==> config.mk <==
export PLATFORM = asap7
export DESIGN_NAME = muldiv_unit
export DESIGN_NICKNAME = d
export VERILOG_FILES = /design/src/rtl/muldiv_unit.sv
export SDC_FILE = /design/constraint.sdc
export NUM_CORES = 1
export LEC_CHECK = 0
export BUFFER_PORTS_ARGS = -buffer_cell BUFx3_ASAP7_75t_R
export CAP_MARGIN = 0
export CORE_MARGIN = 1
export CORE_UTILIZATION = 35
export CORNER = TC
export DETAILED_ROUTE_END_ITERATION = 8
export GPL_TIMING_DRIVEN = 0
export HOLD_SLACK_MARGIN = 3.0
export SETUP_SLACK_MARGIN = 15.0
export SKIP_LAST_GASP = 1
export SLEW_MARGIN = 5
export SYNTH_ARGS = -nofsm -noshare
export SYNTH_HDL_FRONTEND = slang
export SYNTH_SLANG_ARGS = --single-unit
==> constraint.sdc <==
# times in ps, capacitances in fF
create_clock -name clk -period 1222 [get_ports clk]
set_clock_uncertainty 5 [all_clocks]
set_input_delay 61.1 -clock clk [delete_from_list [all_inputs] [get_ports clk]]
set_output_delay 61.1 -clock clk [all_outputs]
set_load 2 [all_outputs]
==> src/rtl/muldiv_unit.sv <==
// Iterative RV32M multiply/divide unit for the EX stage: shift-add multiply and
// restoring divide, one bit per cycle, with early-out for divide-by-zero and overflow.
module muldiv_unit #(
  parameter int WIDTH = 32
) (
  input  logic             clk,
  input  logic             rst,
  input  logic             start,
  input  logic [2:0]       funct3,
  input  logic [WIDTH-1:0] op_a,
  input  logic [WIDTH-1:0] op_b,
  input  logic             flush,
  output logic             stall_req,
  output logic             busy,
  output logic             done,
  output logic [WIDTH-1:0] result
);

  localparam int               CNT_W    = $clog2(WIDTH) + 1;
  localparam logic [CNT_W-1:0] LAST_CNT = CNT_W'(WIDTH - 1);
  localparam logic [CNT_W-1:0] CNT_ONE  = CNT_W'(1);
  localparam logic [WIDTH-1:0] ALL_ZERO = {WIDTH{1'b0}};
  localparam logic [WIDTH-1:0] ALL_ONES = {WIDTH{1'b1}};
  localparam logic [WIDTH-1:0] MIN_NEG  = {1'b1, {(WIDTH-1){1'b0}}};

  localparam logic [2:0] F_MUL    = 3'b000;
  localparam logic [2:0] F_MULH   = 3'b001;
  localparam logic [2:0] F_MULHSU = 3'b010;
  localparam logic [2:0] F_MULHU  = 3'b011;
  localparam logic [2:0] F_DIV    = 3'b100;
  localparam logic [2:0] F_DIVU   = 3'b101;
  localparam logic [2:0] F_REM    = 3'b110;
  localparam logic [2:0] F_REMU   = 3'b111;

  typedef enum logic [1:0] {
    IDLE = 2'b00,
    CALC = 2'b01,
    FIN  = 2'b10
  } state_t;

  state_t             state_r;
  state_t             state_nxt;
  logic [2:0]         funct3_r;
  logic [WIDTH-1:0]   opnd_r;   // multiplicand (multiply) or divisor (divide)
  logic [2*WIDTH-1:0] acc_r;    // {product high, multiplier} or {zero, dividend/quotient}
  logic [WIDTH-1:0]   rem_r;
  logic               neg_r;
  logic [CNT_W-1:0]   count_r;
  logic               done_r;
  logic [WIDTH-1:0]   result_r;

  logic               accept_s;
  logic               sa_s;
  logic               sb_s;
  logic               neg_s;
  logic               special_s;
  logic [WIDTH-1:0]   mag_a_s;
  logic [WIDTH-1:0]   mag_b_s;
  logic [WIDTH-1:0]   special_val_s;

  logic [WIDTH:0]     mul_sum_s;
  logic [WIDTH:0]     rem_sh_s;
  logic               quo_bit_s;
  logic [2*WIDTH-1:0] acc_nxt_s;
  logic [2*WIDTH-1:0] prod_s;
  logic [WIDTH-1:0]   rem_nxt_s;
  logic [WIDTH-1:0]   quo_s;
  logic [WIDTH-1:0]   rem_fix_s;
  logic [WIDTH-1:0]   calc_val_s;

  logic               fin_load_s;
  logic [WIDTH-1:0]   fin_val_s;

  assign accept_s = (state_r == IDLE) & start & ~flush;

  // Accept-time decode: operand magnitudes, result sign and early-out results
  always_comb begin
    sa_s          = 1'b0;
    sb_s          = 1'b0;
    special_s     = 1'b0;
    special_val_s = ALL_ZERO;
    case (funct3)
      F_MULH, F_DIV, F_REM: begin
        sa_s = op_a[WIDTH-1];
        sb_s = op_b[WIDTH-1];
      end
      F_MULHSU: begin
        sa_s = op_a[WIDTH-1];
        sb_s = 1'b0;
      end
      default: begin
        sa_s = 1'b0;
        sb_s = 1'b0;
      end
    endcase
    mag_a_s = sa_s ? -op_a : op_a;
    mag_b_s = sb_s ? -op_b : op_b;
    // A remainder follows the dividend's sign; everything else takes the XOR
    neg_s   = (funct3[2] & funct3[1]) ? sa_s : (sa_s ^ sb_s);
    if (funct3[2] && (op_b == ALL_ZERO)) begin
      special_s     = 1'b1;
      special_val_s = funct3[1] ? op_a : ALL_ONES;
    end else if (funct3[2] && !funct3[0] && (op_a == MIN_NEG) && (op_b == ALL_ONES)) begin
      special_s     = 1'b1;
      special_val_s = funct3[1] ? ALL_ZERO : MIN_NEG;
    end else begin
      special_s     = 1'b0;
      special_val_s = ALL_ZERO;
    end
  end

  // One iteration of shift-add multiply or restoring divide, plus final sign fix-up
  always_comb begin
    mul_sum_s = {1'b0, acc_r[2*WIDTH-1:WIDTH]} + {1'b0, opnd_r};
    rem_sh_s  = {rem_r, acc_r[WIDTH-1]};
    quo_bit_s = (rem_sh_s >= {1'b0, opnd_r});
    if (funct3_r[2]) begin
      acc_nxt_s = {acc_r[2*WIDTH-1:WIDTH], acc_r[WIDTH-2:0], quo_bit_s};
      rem_nxt_s = quo_bit_s ? (rem_sh_s[WIDTH-1:0] - opnd_r) : rem_sh_s[WIDTH-1:0];
    end else begin
      acc_nxt_s = acc_r[0] ? {mul_sum_s, acc_r[WIDTH-1:1]} : {1'b0, acc_r[2*WIDTH-1:1]};
      rem_nxt_s = rem_r;
    end
    prod_s    = neg_r ? -acc_nxt_s : acc_nxt_s;
    quo_s     = neg_r ? -acc_nxt_s[WIDTH-1:0] : acc_nxt_s[WIDTH-1:0];
    rem_fix_s = neg_r ? -rem_nxt_s : rem_nxt_s;
    case (funct3_r)
      F_MUL:                     calc_val_s = prod_s[WIDTH-1:0];
      F_MULH, F_MULHSU, F_MULHU: calc_val_s = prod_s[2*WIDTH-1:WIDTH];
      F_DIV, F_DIVU:             calc_val_s = quo_s;
      F_REM, F_REMU:             calc_val_s = rem_fix_s;
      default:                   calc_val_s = prod_s[WIDTH-1:0];
    endcase
  end

  // Next-state, stall request and result-load decode
  always_comb begin
    state_nxt  = state_r;
    stall_req  = 1'b0;
    fin_load_s = 1'b0;
    fin_val_s  = ALL_ZERO;
    case (state_r)
      IDLE: begin
        if (accept_s) begin
          stall_req = 1'b1;
          if (special_s) begin
            state_nxt  = FIN;
            fin_load_s = 1'b1;
            fin_val_s  = special_val_s;
          end else begin
            state_nxt = CALC;
          end
        end else begin
          state_nxt = IDLE;
        end
      end
      CALC: begin
        stall_req = 1'b1;
        if (flush) begin
          state_nxt = IDLE;
        end else if (count_r == LAST_CNT) begin
          state_nxt  = FIN;
          fin_load_s = 1'b1;
          fin_val_s  = calc_val_s;
        end else begin
          state_nxt = CALC;
        end
      end
      FIN:     state_nxt = IDLE;
      default: state_nxt = IDLE;
    endcase
  end

  // State, done pulse and result registers
  always_ff @(posedge clk or posedge rst) begin
    if (rst) begin
      state_r  <= IDLE;
      done_r   <= 1'b0;
      result_r <= ALL_ZERO;
    end else begin
      state_r  <= state_nxt;
      done_r   <= fin_load_s;
      result_r <= fin_load_s ? fin_val_s : result_r;
    end
  end

  // Operand latch on accept, then one iteration per CALC cycle
  always_ff @(posedge clk or posedge rst) begin
    if (rst) begin
      funct3_r <= 3'b000;
      opnd_r   <= ALL_ZERO;
      acc_r    <= {2*WIDTH{1'b0}};
      rem_r    <= ALL_ZERO;
      neg_r    <= 1'b0;
      count_r  <= {CNT_W{1'b0}};
    end else if (accept_s) begin
      funct3_r <= funct3;
      neg_r    <= neg_s;
      rem_r    <= ALL_ZERO;
      count_r  <= {CNT_W{1'b0}};
      if (funct3[2]) begin
        opnd_r <= mag_b_s;
        acc_r  <= {ALL_ZERO, mag_a_s};
      end else begin
        opnd_r <= mag_a_s;
        acc_r  <= {ALL_ZERO, mag_b_s};
      end
    end else if (state_r == CALC) begin
      acc_r   <= acc_nxt_s;
      rem_r   <= rem_nxt_s;
      count_r <= count_r + CNT_ONE;
    end else begin
      acc_r   <= acc_r;
      rem_r   <= rem_r;
      count_r <= count_r;
    end
  end

  assign busy   = (state_r != IDLE);
  assign done   = done_r;
  assign result = result_r;

endmodule

==> out/qor.yml, run 1 <==
dieHeight_microns: 32.87
dpl.hpwl_mm: 10.49
hold_viol_final: 0
p_seq_frac: 0.131
ys_seq_area_frac: 0.1954
cp_data_required_time_ps: 1291
drt_iter0_markers: 758
maxSlewViolCount: 0
period_share: 0.6103
root_buffer: "BUFx8"
synth_top_area_frac: 0.1954
cp-end-kind: "flop"
ir_drop_v: 0.001903
synth_seq_cells: 172
wire_per_inst_microns: 3.898
cts_tree: "built"
fill_cells: 4928
synth.largest_area_cell: "DFFASRHQNx1"
clk_latency_ps: 100
r2r-end: "result[9]"
crit_fanout: 10
synth-main-ff-cell: "DFFASRHQNx1"
switching_share: 0.5043
ys_types: 47
gp_congestion: 0.6725
crit_cells: 17
synth_area_leaders: "DFFASRHQNx1 20%, XNOR2x2 7.4%, AO21x1 6.0%"
startpoint_type: "flop"
drc: 0
holdBufCountCts: 4
maxCapViolCount: 0
syn_area_sq_um: 333.6
firstDrtPassIters: 5
worst_pin_slew_ps: 136.5
cts.sink_count: 172
layout_commonest_cell: "AO21x1"
grt_pass1_vias: 25333
clk_path_buf_depth: 2
critPathBufInv: 4
r2r_start: "opnd_r[1]"
core_area_sq_um: 949.1
clkSlewWorstSetupHoldPaths_ps: 18
p_per_area_nw_per_um2: 5466
htreeDepth: 4
slew_headroom: 0.5735
fin_nets: 3106
track_usage: 0.1392
die_area_sq_um: 1081
p_int_w: 0.001001
r2r_slack_ps: 476
grt_max_degree: 49
cts_setup_buffers: 0
synth_cells: 2724
grt_setup_unrepaired: "no"
yosysWarnings: 1
power_frac_comb: 0.770
status: "finished clean"
pin_count: 106
setup_tns_ps: 0
area_delta_synth_final_pct: 10.81
fin_crit_ps: 745.8
final_cells: 3332
die_w_microns: 32.87
whs_path_depth: 4
viasPerCell: 9.319
clockPowerShare: 0.099
grt_overflow: 0
hold_slack_ps: 5.543
cp_top_family: "compound AO/OA/AOI/OAI gates"
syn_area_per_cell_sq_um: 0.1225
async_flop_share: 1.000
layout_common_cells: "230 x AO21x1, 217 x BUFx2, 202 x AND2x2"
final_area_sq_um: 369.7
r2r_cells: 17
drive_above_1_share: 0.4045
routed_wl_mm: 12.99
worstPathCellList: "INVx1, NOR2x1, OA31x2, AO22x1, OA211x2, BUFx2, OAI21x1, BUFx3, NAND2x1, OA33x2, AND5x1, BUFx2, AND2x2, AO21x1, XOR2x2, AO221x1, OA21x2"
rows: 114
vias: 31050
grt_pass1_wl_mm: 17.53
setup_violations: 0
dp.cells: 3289
cts_resized: 0
worst_path_max_delay_cell: "DFFASRHQNx1"
arrival_ps: 814
cts_made_buffers: 17
start_util: 0.3515
hp-class: "in -> reg"
max_clock_freq_ghz: 1.341
path_common_cell: "BUFx2"
antennaDiodeCount: 0
crit_end: "result[9]"
netSwitchingPower_w: 0.001019
p_leak_nw: 284.2
placedInstanceArea_sq_um: 360.2
port_buffers: 104
final_antenna_net_count: 0
path_class: "reg -> reg"
slowest_delay_ps: 79
critPathLaunch: "opnd_r[1]"
==> registers in the layout, summed over array words and instances (netlist names) <==
name      flops
count_r       6
rem_r        32
funct3_r      3
done          1
state_r       1
neg_r         1
result       32
acc_r        64
opnd_r       32
==> area by class of cell <==
class	count	area (sq um)	share of cell area
plain buffers	209	15.34	0.04149
clock buffers	17	5.307	0.01436
clock inverters	15	3.368	0.009110
inverters	171	7.538	0.02039
multi-input cells	2171	245.6	0.6642
flip-flops and latches	172	65.20	0.1764
well taps	286	8.340	0.02256
tie cells	172	7.523	0.02035
repair buffers	119	11.53	0.03119
==> power groups by stage <==
stage	clock (W)	sequential [W]	combinational [W]
after detailed placement	0	0.000267	0.00152
after global routing	0.000206	0.000268	0.00159
after floorplan	0	0.000257	0.00126
final	0.000199	0.000265	0.00156
after global placement	0	0.000269	0.00151
after CTS	0.000199	0.000264	0.00152
==> metal layers <==
metal	wire length (microns)	up-vias	GRT usage	part of all wire
M7	21	-	0.001904	0.0016
M6	11	4	0.0001715	0.00085
M5	502	14	0.03651	0.039
M4	1875	323	0.05512	0.14
M3	6153	2755	0.2749	0.47
M2	4425	17572	0.3128	0.34
M1	-	10382	-	-
==> logic make-up (layout without fill, tap and decap cells) <==
group                      after synthesis  after routing  share of synthesized area
DFF                                    172            172                     0.1954
xor gates and xnor gates               251            251                     0.1207
buffers and inverters                  380            531                    0.06844
other                                    1            172                  0.0001311
and+or+nand+nor                        977            977                     0.2717
adders and majority gates               25             25                    0.01027
AOI/OAI and AO/OA                      918            918                     0.3333
==> through the flow <==
stage | utilization | total power [W] | setup slack, ps
after floorplan | - | 0.001518 | 579.6
after global placement | 0.3778 | 0.001783 | 465.8
after detailed placement | 0.3796 | 0.001786 | 492.3
after CTS | 0.3890 | 0.001985 | 491.4
after global routing | 0.3895 | 0.002060 | 467.6
final | 0.3895 | 0.002021 | 476.2
==> cell usage after synthesis, types with 2 or more instances <==
master         n
AOI21x1       55
DFFASRHQNx1  172
OA211x2      102
AO211x2       18
AOI221x1       9
BUFx3          2
AO21x1       230
OAI21x1       87
NOR2x1        91
BUFx2        206
AO22x1        41
AND2x2       202
OAI22x1       33
AND3x1       132
NAND2x1      172
OA21x2       129
AOI22x1       16
OA33x2         3
AO222x2       13
NOR3x1        16
OA22x2        14
OR5x1          9
AO32x1        54
MAJx2         23
XOR2x2        98
OR4x1         50
OR2x2         73
OR3x1        128
AND5x1        23
OA221x2        2
XNOR2x2      153
OA31x2        17
AND4x1        63
INVx1        170
NAND3x1       15
OA222x2        9
AOI211x1      25
FAx1           2
AO31x2        10
AO221x1       50
==> worst min-delay path by stage <==
| stage | startpoint | to |
|---|---|---|
| CTS | rst | result[2] |
| global route | op_a[5] | result[5] |
| global placement | result[17] | result[17] |
| finish | op_a[13] | result[13] |
| detailed placement | result[17] | result[17] |
| floorplan | result[17] | result[17] |
==> worst reg2reg max path, delay by kind of cell, from the launching register on <==
family | cells | stage delay, ps
xor gates and xnor gates | 1 | 35
AOI/OAI and AO/OA | 8 | 300
buffers and inverters | 4 | 170
and+or+nand+nor | 4 | 136
DFF | 1 | 79
No activity file was read; power rests on OpenSTA's default activity.
==> run 2: changes to the inputs <==
ABC_AREA = 1   (was not set)
clock period = 668 ps   (was 1222 ps; I/O delays follow)
==> run 2 against run 1 <==
Net effect: via count fell by 7.1%; sequential power rose by 55%; fmax rose by 18%; non-clock buffer count rose by 37; largest power group unchanged.
==> out/qor.yml, run 2 <==
cp_data_required_time_ps: 732
root_buffer: "BUFx8"
routed_wl_mm: 11.26
yosysWarnings: 1
synthTopCellsByCount: "445 x INVx1, 386 x NOR2x1, 340 x NAND2x1, 253 x OAI21x1, 231 x AOI21x1"
port_buffers: 105
max_clock_freq_ghz: 1.576
firstDrtPassIters: 4
ys_seq_area_frac: 0.1896
grt_pass1_vias: 24678
dieHeight_microns: 33.34
clkSlewWorstSetupHoldPaths_ps: 16
ys_types: 51
viasPerCell: 7.743
synth_seq_cells: 172
slew_headroom: 0.4653
drt_iter0_markers: 512
critPathLaunch: "opnd_r[29]"
setup_tns_ps: 0
fin_nets: 3498
area_delta_synth_final_pct: 12.27
layout_commonest_cell: "INVx1"
cts_tree: "built"
rows: 115
power_frac_comb: 0.726
grt_pass1_wl_mm: 15.89
async_flop_share: 1.000
synth.largest_area_cell: "DFFASRHQNx1"
dpl.hpwl_mm: 9.392
cp-end-kind: "flop"
die_area_sq_um: 1112
start_util: 0.3542
synth_cells: 3026
grt_overflow: 0
fill_cells: 5216
p_int_w: 0.001297
syn_area_sq_um: 343.9
path_class: "reg -> reg"
gp_congestion: 0.6450
synth-simple-area-share: 0.3049
synth_most_common_cell: "INVx1"
synth_xor_xnor_area_share: 0.1005
synth_area_leaders: "DFFASRHQNx1 19%, NOR2x1 9.8%, NAND2x1 8.6%"
worst_pin_slew_ps: 171.1
r2r-end: "result[21]"
track_usage: 0.1203
r2r_cells: 21
maxCapViolCount: 0
cts_made_buffers: 17
synthAdderAreaFrac: 0.001569
htreeDepth: 4
dp.cells: 3593
p_seq_frac: 0.148
clockPowerShare: 0.126
fin_crit_ps: 634.7
r2r_start: "opnd_r[29]"
period_share: 0.9501
wire_per_inst_microns: 3.023
r2r_slack_ps: 33
startpoint_type: "flop"
maxSlewViolCount: 0
clk_latency_ps: 93
p_leak_nw: 306.8
syn_area_per_cell_sq_um: 0.1136
synth_top_area_frac: 0.1896
synth_comb_area_leader: "compound AO/OA/AOI/OAI gates"
vias: 28843
clk_path_buf_depth: 2
switching_share: 0.5320
p_per_area_nw_per_um2: 7182
grt_max_degree: 53
core_area_sq_um: 970.8
crit_fanout: 5
cts.sink_count: 172
netSwitchingPower_w: 0.001475
hp-class: "in -> reg"
status: "finished clean"
grt_setup_unrepaired: "no"
arrival_ps: 699
crit_end: "result[21]"
top_register: "acc_r"
final_antenna_net_count: 0
pin_count: 106
largest_reg_flops: 64
hold_viol_final: 0
layout_common_cells: "442 x INVx1, 386 x NOR2x1, 340 x NAND2x1, 253 x OAI21x1, 231 x AOI21x1"
synth_compound_area_frac: 0.3057
synth-main-ff-cell: "DFFASRHQNx1"
fin_util: 0.3977
ir_drop_v: 0.003212
setup_violations: 0
drive_above_1_share: 0.2688
drc: 0
antennaDiodeCount: 0
die_w_microns: 33.34
post-place-ws_ps: -9.011
final_cells: 3725
worst_slack_ps: 33.31
run 2: logic make-up (layout without fill, tap and decap cells):
kind of cell    Yosys count  count (layout)
buf+inv                 614             854
simple gates           1085            1085
fa+ha+maj                 3               3
flops                   172             172
compound gates          936             936
other cells               1             172
xor+xnor                215             215
run 2: critical path, stage by stage, from the launching register on:
cell and delay (ps):
DFFASRHQNx1 82, XNOR2x2 50, INVx3 15, NOR2x1 16, NAND2x1 25, NOR2x2 23
NAND2x2 23, OAI21x1 36, NOR2x2 27, NAND2x1 27, NOR2x1 25, NOR2x2 26
NAND2x2 29, NOR2x2 26, NAND2x2 23, INVx1 12, NAND2x1 25, OAI21x1 25
XOR2x1 32, OAI21x1 17, AOI21x1 19, NAND2x2 13
run 2: routing by layer:
layer / up-vias / wire length [microns] / GRT usage
M7: - / 0 / 0
M6: 0 / 12 / 0
M5: 2 / 305 / 0.02276
M4: 189 / 1446 / 0.04079
M3: 1994 / 5465 / 0.2424
M2: 16158 / 4033 / 0.2795
M1: 10500 / - / -
run 2: worst min path at each step:
stage / start / end / slack (ps) / cells past startpoint
after floorplan: funct3[0] / funct3_r[0] / 36 / 1
after global placement: result[6] / result[6] / 51 / 1
after detailed placement: rst / opnd_r[30] / 47 / 2
after CTS: op_a[13] / result[13] / 3 / 5
after global routing: op_a[17] / result[17] / 3 / 5
final: op_a[17] / result[17] / 6 / 5
run 2: stage by stage:
stage          instance area [sq um]  hold WS, ps  power (W)
2_1_floorplan                  351.3        36.30   0.002091
3_3_place_gp                   368.9        51.43   0.002388
3_5_place_dp                   370.3        46.64   0.002395
4_1_cts                        384.8        3.253   0.002756
5_1_grt                        386.1        3.375   0.002863
6_report                       386.1        5.668   0.002773
run 2: final cells by class:
| type | count | area, sq um | area share |
|---|---|---|---|
| timing repair buffer | 209 | 18.01 | 0.04664 |
| multi-input combinational | 2239 | 245.1 | 0.6347 |
| buffer | 156 | 13.21 | 0.03421 |
| clock buffer | 18 | 5.511 | 0.01427 |
| tie | 172 | 7.523 | 0.01949 |
| inverter | 458 | 20.43 | 0.05291 |
| tap | 288 | 8.398 | 0.02175 |
| clock inverter | 13 | 2.741 | 0.007100 |
| sequential | 172 | 65.20 | 0.1689 |
run 2: power by group through the flow:
stage | clock [W] | combinational [W] | sequential [W]
floorplan | 0 | 0.00169 | 0.000405
global placement | 0 | 0.00197 | 0.000418
detailed placement | 0 | 0.00198 | 0.000417
CTS | 0.000350 | 0.00200 | 0.000410
global route | 0.000360 | 0.00209 | 0.000414
finish | 0.000349 | 0.00201 | 0.000410
run 2: what timing repair did:
item                                    CTS  global route
setup buffers                             4             6
resized for setup                         0             2
hold endpoints to repair                101            10
endpoints found under the setup margin   23             5
pin swaps                                 1             1
hold buffers                             81            10
